### config.mk
export PLATFORM = asap7
export DESIGN_NAME = opl_timer_ctrl
export DESIGN_NICKNAME = d
export VERILOG_FILES = /design/src/rtl/opl_timer_ctrl.sv
export SDC_FILE = /design/constraint.sdc
export NUM_CORES = 1
export LEC_CHECK = 0
export BUFFER_PORTS_ARGS = -buffer_cell BUFx2_ASAP7_75t_R
export CAP_MARGIN = 20
export CORE_MARGIN = 1
export CORE_UTILIZATION = 30
export CORNER = TC
export CTS_CLUSTER_SIZE = 16
export DETAILED_ROUTE_END_ITERATION = 16
export PLACE_DENSITY_LB_ADDON = 0.2
export SLEW_MARGIN = 20
export SYNTH_ARGS = -nofsm -noshare
export SYNTH_HDL_FRONTEND = slang
export SYNTH_SLANG_ARGS = --single-unit
### constraint.sdc
# times in ps, capacitances in fF
create_clock -name clk -period 250 [get_ports clk]
set_clock_uncertainty 20 [all_clocks]
set_input_delay 25 -clock clk [delete_from_list [all_inputs] [get_ports clk]]
set_output_delay 25 -clock clk [all_outputs]
set_load 1 [all_outputs]
### src/rtl/opl_timer_ctrl.sv
// opl_timer_ctrl: register-side control for the two OPL2 interval timers.
//
// Decodes host writes to the timer preset/control registers, drives the
// init/start inputs of the Timer 1 and Timer 2 instances, collects their
// overflow pulses into sticky, maskable flags, and forms the status byte
// and the active-low IRQ line.
//
// Optional feature (macro OPL_TIMER_CSM_EN): adds register 0x08 (csm_en in
// din[7]) and output csm_key_on, a one-cycle pulse following any Timer 1
// overflow while csm_en is set, independent of the Timer 1 mask.
//
// Ports:
//   clk          system clock, rising edge
//   reset        synchronous active-high reset
//   wr/addr/din  single-cycle host register write
//   t1_init      Timer 1 preset value
//   t2_init      Timer 2 preset value
//   t1_start     Timer 1 run enable
//   t2_start     Timer 2 run enable
//   t1_overflow  one-cycle overflow pulse from Timer 1
//   t2_overflow  one-cycle overflow pulse from Timer 2
//   status       {irq, t1_flag, t2_flag, STATUS_LOW}
//   irq_n        active-low interrupt request
//   csm_key_on   composite-sine key-on pulse (OPL_TIMER_CSM_EN only)
module opl_timer_ctrl #(
  parameter logic [7:0] ADDR_T1    = 8'h02,
  parameter logic [7:0] ADDR_T2    = 8'h03,
  parameter logic [7:0] ADDR_CTRL  = 8'h04,
  parameter logic [4:0] STATUS_LOW = 5'b00110
) (
  input  logic       clk,
  input  logic       reset,
  input  logic       wr,
  input  logic [7:0] addr,
  input  logic [7:0] din,
  output logic [7:0] t1_init,
  output logic [7:0] t2_init,
  output logic       t1_start,
  output logic       t2_start,
  input  logic       t1_overflow,
  input  logic       t2_overflow,
  output logic [7:0] status,
`ifdef OPL_TIMER_CSM_EN
  output logic       csm_key_on,
`endif
  output logic       irq_n
);

`ifdef OPL_TIMER_CSM_EN
  localparam logic [7:0] ADDR_CSM = 8'h08;
`endif

  logic mask_t1;
  logic mask_t2;
  logic t1_flag;
  logic t2_flag;
  logic irq;

  // Write decode
  logic wr_t1;
  logic wr_t2;
  logic wr_irq_rst;
  logic wr_ctrl;

  always_comb begin
    wr_t1      = wr && (addr == ADDR_T1);
    wr_t2      = wr && (addr == ADDR_T2);
    wr_irq_rst = wr && (addr == ADDR_CTRL) && din[7];
    wr_ctrl    = wr && (addr == ADDR_CTRL) && !din[7];
  end

  // Preset, mask and start registers
  always_ff @(posedge clk) begin
    if (reset) begin
      t1_init  <= 8'h00;
      t2_init  <= 8'h00;
      mask_t1  <= 1'b0;
      mask_t2  <= 1'b0;
      t1_start <= 1'b0;
      t2_start <= 1'b0;
    end else begin
      if (wr_t1) t1_init <= din;
      if (wr_t2) t2_init <= din;
      if (wr_ctrl) begin
        mask_t1  <= din[6];
        mask_t2  <= din[5];
        t2_start <= din[1];
        t1_start <= din[0];
      end
    end
  end

  // Sticky flags: an unmasked overflow beats a same-cycle IRQ reset, and
  // the mask consulted is the one in place before any same-cycle write.
  always_ff @(posedge clk) begin
    if (reset) begin
      t1_flag <= 1'b0;
      t2_flag <= 1'b0;
    end else begin
      t1_flag <= (t1_overflow && !mask_t1) || (t1_flag && !wr_irq_rst);
      t2_flag <= (t2_overflow && !mask_t2) || (t2_flag && !wr_irq_rst);
    end
  end

`ifdef OPL_TIMER_CSM_EN
  logic csm_en;

  // CSM enable register and key-on pulse generator
  always_ff @(posedge clk) begin
    if (reset) begin
      csm_en     <= 1'b0;
      csm_key_on <= 1'b0;
    end else begin
      if (wr && (addr == ADDR_CSM)) csm_en <= din[7];
      csm_key_on <= t1_overflow && csm_en;
    end
  end
`endif

  // Status and IRQ derived directly from the flag registers
  always_comb begin
    irq    = t1_flag | t2_flag;
    irq_n  = ~irq;
    status = {irq, t1_flag, t2_flag, STATUS_LOW};
  end

endmodule

==> flow_metrics.py, run 1 <==
metrics = {
    "floorplanning": {
        "die_w_um": 9.057,
        "ioPinCount": 48,
        "dieArea_um2": 82.03,
        "initial_core_util_pct": 31.54,
        "core_um2": 47.39,
        "die_y_um": 9.057,
        "row_count": 25,
    },
    "cts": {
        "cts_tree": "built",
        "cts_buffer_depth": 2,
        "clk_latency_ps": 46,
        "htreeDepth": 1,
        "clk_pin_slew_ps": 37,
        "cts_resized": 0,
        "clock_sinks": 22,
        "clockRootBuffer": "BUFx2",
        "cts_setup_buffers": 0,
        "ctsHoldBuffers": 15,
        "cts_inserted_buffers": 3,
    },
    "drt": {
        "drt_first_iter_violations": 7,
        "firstDrtPassIters": 2,
        "post-route-drc-count": 0,
        "ant_nets": 0,
        "drt-wirelength-per-cell_um": 1.413,
        "via_per_inst": 5.333,
        "vias": 1200,
        "finalWirelength_um": 318,
    },
    "sta": {
        "max-slew-margin-rel_pct": 82.13,
        "fmax_ghz": 4.545,
        "tightest_slew_ps": 57.17,
        "hold_ws_ps": 3.884,
        "period_minus_slack_ps": 220.0,
        "post-route-period-util_pct": 88.01,
        "finalHoldViolCount": 0,
        "slew_violations": 0,
        "rsz0062_at_grt": "no",
        "setup_viol": 0,
    },
    "yosys": {
        "async_reset_ff_share_pct": 0,
        "yosysWarnings": 1,
        "syn_area_um2": 14.94,
        "synth.largest_area_cell": "DFFHQNx1",
        "synth_cells": 119,
        "yosysMostFrequentCell": "INVx1",
        "syn_area_per_cell_um2": 0.1256,
        "synth_area_leaders": "DFFHQNx1 43%, OAI21x1 16%, OA211x2 15%, INVx1 8.2%, BUFx2 6.3%",
        "synth_common_cells": "28 x INVx1, 22 x DFFHQNx1, 20 x OAI21x1",
        "synth_top_area_share_pct": 42.93,
        "synth_cell_types": 17,
        "synth_flop_cell": "DFFHQNx1",
        "yosysSeqAreaShare_pct": 42.93,
        "ys_seq_elements": 22,
    },
    "cells_and_area": {
        "drive_gt1_share_pct": 52.57,
        "fin_area_um2": 20.27,
        "diodes": 0,
        "syn2layout_area_growth_pct": 35.61,
        "nNetsFinal": 198,
        "final_util_pct": 42.77,
        "fill_cells": 266,
    },
    "power_and_ir_drop": {
        "p_leak_nw": 19.62,
        "fin_total_pwr_uw": 171.7,
        "p_per_area_nw_per_um2": 8470,
        "peakVddDrop_uv": 1934,
    },
    "setup_path": {
        "critPathLaunchType": "primary input",
        "critPathRequiredTime_ps": 266,
        "cp.arrival_ps": 236,
        "crit_type": "in2reg",
        "end_kind": "flop",
        "cp_max_fo": 10,
    },
    "global_routing": {
        "grt_usage_pct": 5.016,
        "grt_pass1_wl_um": 518,
        "grt_pass1_vias": 1294,
        "overflow": 0,
        "grt_max_degree": 20,
    },
    "job": {
        "cap_violations": 0,
    },
    "place": {
        "hpwl_um": 249.8,
        "place_area_um2": 18.74,
        "port_buffers": 42,
        "gp_congestion": 0.5107,
    },
    "status": {
        "status": "completed",
    },
    "hold_path": {
        "hp-class": "in2reg",
    },
}
==> through the flow <==
| stage | TNS [ps] | cells | setup slack, ps |
|---|---|---|---|
| 3_3_place_gp | -77.83 | 204 | -7.812 |
| 4_1_cts | 0 | 222 | 31.87 |
| 3_5_place_dp | -87.87 | 204 | -8.496 |
| 2_1_floorplan | 0 | 122 | 6.160 |
| 5_1_grt | 0 | 225 | 29.84 |
| 6_report | 0 | 225 | 29.98 |
==> worst paths after layout <==
kind,slack (ps),cells past startpoint,to,startpoint
worst max-delay path,30,7,t1_init[0],addr[5]
worst min-delay path,4,3,t2_init[1],din[1]
worst min register to register,47,1,t2_flag,mask_t2
worst max register to register,107,4,t1_init[0],t1_init[0]
==> logic make-up after synthesis <==
group           Yosys count  synth area share, %
compound gates           43                33.46
simple gates              9                5.756
other cells               2               0.5854
flops                    22                42.93
buf+inv                  43                17.27
==> placed cells by master (no fill, tap or decap) <==
cell / netlist / layout
AO32x1: 2 / 2
AOI21x1: 1 / 1
BUFx2: 13 / 63
BUFx3: 0 / 4
BUFx6f: 1 / 1
DFFHQNx1: 22 / 22
INVx1: 28 / 28
NAND2x1: 1 / 1
OA211x2: 19 / 19
OA21x2: 1 / 1
OAI21x1: 20 / 20
OR2x2: 4 / 4
OR3x1: 1 / 1
OR4x1: 1 / 1
OR5x1: 2 / 2
TIEHIx1: 1 / 2
TIELOx1: 1 / 3
==> worst max-delay path, stage by stage <==
cell and delay [ps]:
BUFx2 15, OR4x1 39, OR5x1 61, BUFx6f 30, OR3x1 33, AOI21x1 12, BUFx2 18
==> report_power, final <==
group	leakage (nW)	total, mW	switching [mW]	internal (mW)
Clock	0.205	0.0429	0.0303	0.0126
Sequential	4.83	0.105	0.000787	0.104
Combinational	14.6	0.0235	0.0112	0.0123
==> routing by layer <==
layer	part of all wire (%)	wire (um)	track usage, %	vias up
M1	-	-	-	494
M2	36	115	9.288	608
M3	46	147	10.14	67
M4	8.5	27	2.585	31
M5	8.2	26	2.489	0
M6	0	0	0	0
M7	0	0	0	-
==> area by class of cell <==
| cell class | instances | area [um^2] | share of cell area [%] |
|---|---|---|---|
| Multi-Input combinational cell | 52 | 5.861 | 28.92 |
| Clock buffer | 3 | 0.2187 | 1.079 |
| Sequential cell | 22 | 6.415 | 31.65 |
| Inverter | 28 | 1.225 | 6.043 |
| Tie cell | 5 | 0.2187 | 1.079 |
| Timing Repair Buffer | 65 | 4.870 | 24.03 |
| Tap cell | 50 | 1.458 | 7.194 |
==> state kept, by name (all words and copies together), names as in the netlist <==
signal,flops
t1_flag,1
t2_init,8
mask_t1,1
t2_flag,1
t2_start,1
t1_start,1
t1_init,8
mask_t2,1
(Power assumes the default switching activity.)
==> inputs of run 2 (changes only) <==
- clock period: 250 -> 270 ps (I/O delays scaled with it)
==> flow_metrics.py, run 2 (synthesis gave the netlist of run 1 again) <==
metrics = {
    "status": {
        "status": "completed",
    },
    "setup_path": {
        "end_kind": "flop",
        "worstPathCellList": "BUFx2, OR4x1, OR5x1, BUFx6f, OR3x1, AOI21x1, BUFx2",
        "crit_type": "in2reg",
        "critPathMaxStageDelay_ps": 57,
        "critical_path_buf_inv_count": 3,
        "cp_top_family": "simple AND/OR/NAND/NOR gates",
        "reg2reg_from": "t1_init[0]",
        "startpoint": "addr[5]",
        "ff2ff_setup_slack_ps": 127,
        "cp_num_cells": 7,
        "critPathLaunchType": "primary input",
        "reg2reg_depth": 4,
        "reg2reg_to": "t1_init[0]",
        "cp_max_fo": 17,
        "critPathMostFrequentCell": "BUFx2",
        "critPathRequiredTime_ps": 287,
        "cp.arrival_ps": 240,
        "cp_slowest_cell": "OR5x1",
    },
    "power_and_ir_drop": {
        "peakVddDrop_uv": 1744,
        "p_leak_nw": 19.24,
        "combPwrFrac_pct": 12.5,
        "cellInternalPower_uw": 125.4,
        "p_per_area_nw_per_um2": 8300,
        "swShare_pct": 24.39,
        "p_switching_uw": 40.47,
        "p_seq_share_pct": 58.7,
        "clockPowerShare_pct": 28.8,
    },
    "cells_and_area": {
        "diodes": 0,
        "fin_cells": 221,
        "fill_cells": 272,
        "layout_common_cells": "60 x BUFx2, 28 x INVx1, 22 x DFFHQNx1",
        "fin_area_um2": 19.99,
        "nNetsFinal": 193,
        "drive_gt1_share_pct": 51.46,
        "layout_commonest_cell": "BUFx2",
        "syn2layout_area_growth_pct": 33.76,
        "largestRegisters": "t1_init x8, t2_init x8",
    },
    "sta": {
        "rsz0062_at_grt": "no",
        "tightest_slew_ps": 118.8,
        "hold_ws_ps": 2.354,
        "max-slew-margin-rel_pct": 62.87,
        "fin_tns_setup_ps": 0,
        "fmax_ghz": 4.480,
        "fin_ws_ps": 46.78,
        "slew_violations": 0,
        "finalHoldViolCount": 0,
        "setup_viol": 0,
        "post-route-period-util_pct": 82.67,
        "period_minus_slack_ps": 223.2,
    },
    "place": {
        "gp_congestion": 0.5098,
        "port_buffers": 42,
        "numPlacedInstances": 202,
        "pre_cts_slack_ps": 8.866,
        "hpwl_um": 244.4,
        "place_area_um2": 18.56,
    },
    "global_routing": {
        "grt_pass1_vias": 1249,
        "grt_pass1_wl_um": 516,
        "grt_max_degree": 23,
        "overflow": 0,
        "grt_usage_pct": 5.064,
    },
    "drt": {
        "via_per_inst": 5.326,
        "firstDrtPassIters": 2,
        "drt-wirelength-per-cell_um": 1.434,
        "vias": 1177,
        "drt_first_iter_violations": 23,
        "finalWirelength_um": 317,
        "ant_nets": 0,
        "post-route-drc-count": 0,
    },
    "hold_path": {
        "hold_start": "din[3]",
        "hp-class": "in2reg",
        "min_path_cells": 3,
        "min_to": "t1_init[3]",
    },
    "job": {
        "cap_violations": 0,
    },
    "cts": {
        "htreeDepth": 1,
        "clockRootBuffer": "BUFx2",
        "clk_latency_ps": 47,
        "cts_buffer_depth": 2,
        "cts_setup_buffers": 0,
        "cts_tree": "built",
        "clk_pin_slew_ps": 38,
        "cts_inserted_buffers": 3,
        "clock_sinks": 22,
    },
    "floorplanning": {
        "ioPinCount": 48,
        "dieArea_um2": 82.03,
        "initial_core_util_pct": 31.54,
        "core_um2": 47.39,
        "die_w_um": 9.057,
        "die_y_um": 9.057,
        "row_count": 25,
    },
}
## run 2: changes by cell type in the layout (fill, tap and decap cells not counted), sizes merged
cell  delta
BUF      -4
## run 2: area by class of cell
cell class / count / area, um^2 / share of cell area (%)
inverter: 28 / 1.225 / 6.127
tap: 50 / 1.458 / 7.294
multi-input combinational: 52 / 5.861 / 29.32
clock buffer: 4 / 0.3353 / 1.678
sequential: 22 / 6.415 / 32.09
timing repair buffer: 60 / 4.476 / 22.39
tie: 5 / 0.2187 / 1.094
## run 2: power by group through the flow
stage | sequential (mW) | clock (mW) | combinational [mW]
after floorplan | 0.102 | 0 | 0.0111
after global placement | 0.102 | 0 | 0.0172
after detailed placement | 0.102 | 0 | 0.0174
after CTS | 0.0974 | 0.0487 | 0.0208
after global routing | 0.0974 | 0.0512 | 0.0220
final | 0.0974 | 0.0478 | 0.0207
## run 2: stage by stage
| step | total power [mW] | util, % |
|---|---|---|
| 2_1_floorplan | 0.1128 | - |
| 3_3_place_gp | 0.1190 | 39.17 |
| 3_5_place_dp | 0.1192 | 39.17 |
| 4_1_cts | 0.1669 | 42.18 |
| 5_1_grt | 0.1706 | 42.18 |
| 6_report | 0.1659 | 42.18 |
## run 2: what timing repair did
| item | in CTS | in global routing |
|---|---|---|
| setup endpoints to repair | 0 | 0 |
| hold endpoints to repair | 22 | 0 |
| resized for setup | 0 | 0 |
| hold buffers | 15 | 0 |
## run 2: worst max-delay path by stage
stage | endpoint | slack (ps)
floorplan | t1_init[0] | 24
global placement | t1_init[0] | 10
detailed placement | t1_init[0] | 9
CTS | t1_init[0] | 50
global route | t1_init[0] | 47
finish | t1_init[0] | 47
## run 2: metal layers
metal	GRT usage (%)	up-vias	wire (um)	share of wire [%]
M3	10.49	59	151	48
M2	9.634	602	120	38
M4	1.861	31	21	6.6
M7	0	-	0	0
M1	-	485	-	-
M5	2.652	0	23	7.3
M6	0	0	0	0
## run 2: tightest hold or removal path, delay by kind of cell
kind / cells / cell delay [ps]
buffers and inverters: 2 / 33
AO/OA/AOI/OAI: 1 / 30
==> inputs of run 3 (changes only) <==
- clock period: 270 -> 200 ps (I/O delays scaled with it)
==> flow_metrics.py, run 3 (synthesis gave the netlist of run 1 again) <==
metrics = {
    "floorplanning": {
        "row_count": 25,
        "core_um2": 47.39,
        "dieArea_um2": 82.03,
        "die_y_um": 9.057,
        "ioPinCount": 48,
        "initial_core_util_pct": 31.54,
        "die_w_um": 9.057,
    },
    "place": {
        "numPlacedInstances": 203,
        "pre_cts_slack_ps": -47.75,
        "port_buffers": 42,
        "place_area_um2": 18.71,
        "hpwl_um": 246,
        "gp_congestion": 0.5014,
    },
    "power_and_ir_drop": {
        "peakVddDrop_uv": 2573,
        "fin_total_pwr_uw": 227.6,
        "p_per_area_nw_per_um2": 11020,
        "p_leak_nw": 19.88,
    },
    "global_routing": {
        "grt_max_degree": 20,
        "grt_pass1_wl_um": 511,
        "grt_usage_pct": 4.908,
        "grt_pass1_vias": 1186,
        "overflow": 0,
    },
    "sta": {
        "finalHoldViolCount": 0,
        "slew_violations": 0,
        "max-slew-margin-rel_pct": 82.70,
        "fmax_ghz": 5.074,
        "fin_ws_ps": 2.898,
        "period_minus_slack_ps": 197.1,
        "setup_viol": 0,
        "post-route-period-util_pct": 98.55,
        "tightest_slew_ps": 55.37,
        "rsz0062_at_grt": "yes",
    },
    "job": {
        "cap_violations": 0,
    },
    "setup_path": {
        "end_kind": "primary output",
        "reg2reg_depth": 2,
        "critPathRequiredTime_ps": 160,
        "critPathLaunchType": "flop",
        "cp.arrival_ps": 157,
        "reg2reg_from": "t2_init[5]",
        "cp_max_fo": 2,
        "reg2reg_to": "t2_init[5]",
        "ff2ff_setup_slack_ps": 66,
        "crit_type": "reg2out",
    },
    "cells_and_area": {
        "drive_gt1_share_pct": 53.63,
        "layout_commonest_cell": "BUFx2",
        "layout_common_cells": "66 x BUFx2, 28 x INVx1, 22 x DFFHQNx1",
        "fill_cells": 251,
        "largestRegisters": "t1_init x8, t2_init x8",
        "fin_cells": 229,
        "fin_area_um2": 20.66,
        "diodes": 0,
        "syn2layout_area_growth_pct": 38.25,
        "nNetsFinal": 201,
    },
    "drt": {
        "post-route-drc-count": 0,
        "finalWirelength_um": 316,
        "firstDrtPassIters": 2,
        "via_per_inst": 5.192,
        "drt_first_iter_violations": 22,
        "drt-wirelength-per-cell_um": 1.380,
        "vias": 1189,
        "ant_nets": 0,
    },
    "hold_path": {
        "hp-class": "in2reg",
        "min_path_cells": 5,
        "hold_start": "reset",
        "min_to": "t1_init[0]",
    },
    "cts": {
        "htreeDepth": 1,
        "cts_inserted_buffers": 3,
        "clockRootBuffer": "BUFx2",
        "clock_sinks": 22,
        "cts_tree": "built",
        "cts_buffer_depth": 2,
        "clk_pin_slew_ps": 38,
        "clk_latency_ps": 47,
    },
    "status": {
        "status": "completed",
    },
}
## run 3: changes by cell type in the layout (fill, tap and decap cells not counted), sizes merged
cell,change
BUF,+8
## run 3: metal layers
metal / track usage [%] / wire [um] / vias up
M1: - / - / 501
M2: 10.49 / 127 / 602
M5: 2.543 / 17 / 0
M7: 0 / 0 / -
M6: 0 / 0 / 0
M4: 2.172 / 37 / 20
M3: 8.899 / 133 / 66
## run 3: area by class of cell
class / count / area (um^2) / area share (%)
Clock buffer: 4 / 0.3353 / 1.623
Tap cell: 50 / 1.458 / 7.057
Multi-Input combinational cell: 52 / 5.861 / 28.37
Sequential cell: 22 / 6.415 / 31.05
Timing Repair Buffer: 68 / 5.147 / 24.91
Tie cell: 5 / 0.2187 / 1.059
Inverter: 28 / 1.225 / 5.928
## run 3: how the worst max path moves through the flow
stage            start  cells after the start    endpoint  slack [ps]
2_1_floorplan  addr[5]                      6  t1_init[0]         -31
3_3_place_gp   addr[5]                      6  t1_init[0]         -46
3_5_place_dp   addr[5]                      6  t1_init[0]         -48
4_1_cts        t2_flag                      3       irq_n       0.006
5_1_grt        t1_flag                      3       irq_n          -3
6_report       t1_flag                      3       irq_n           3
## run 3: metrics by stage
stage | utilization [%] | setup TNS (ps) | hold WS, ps
floorplan | - | -475.2 | -5.291
finish | 43.60 | 0 | 1.916
global placement | 39.48 | -907.9 | 14.09
global route | 43.60 | -3.066 | 0.7296
CTS | 43.57 | 0 | 1.339
detailed placement | 39.48 | -937.9 | 14.69
## run 3: critical path: stages, from the launching register on
cell	delay [ps]
DFFHQNx1	62
NAND2x1	20
INVx1	10
BUFx3	18
## run 3: repair_timing
item                                   CTS  global route
setup buffers                            0             0
gates resized for setup                  0             1
setup endpoints to repair                0             1
endpoints found under the hold margin   22             0
hold buffers                            22             0
## run 3: where the power goes
part	internal (mW)	total, mW	switching, mW	leakage, nW
clock network	0.0246	0.0645	0.0398	0.341
registers	0.130	0.131	0.000957	4.83
logic	0.0171	0.0317	0.0146	14.7
total	0.172	0.228	0.0553	19.9
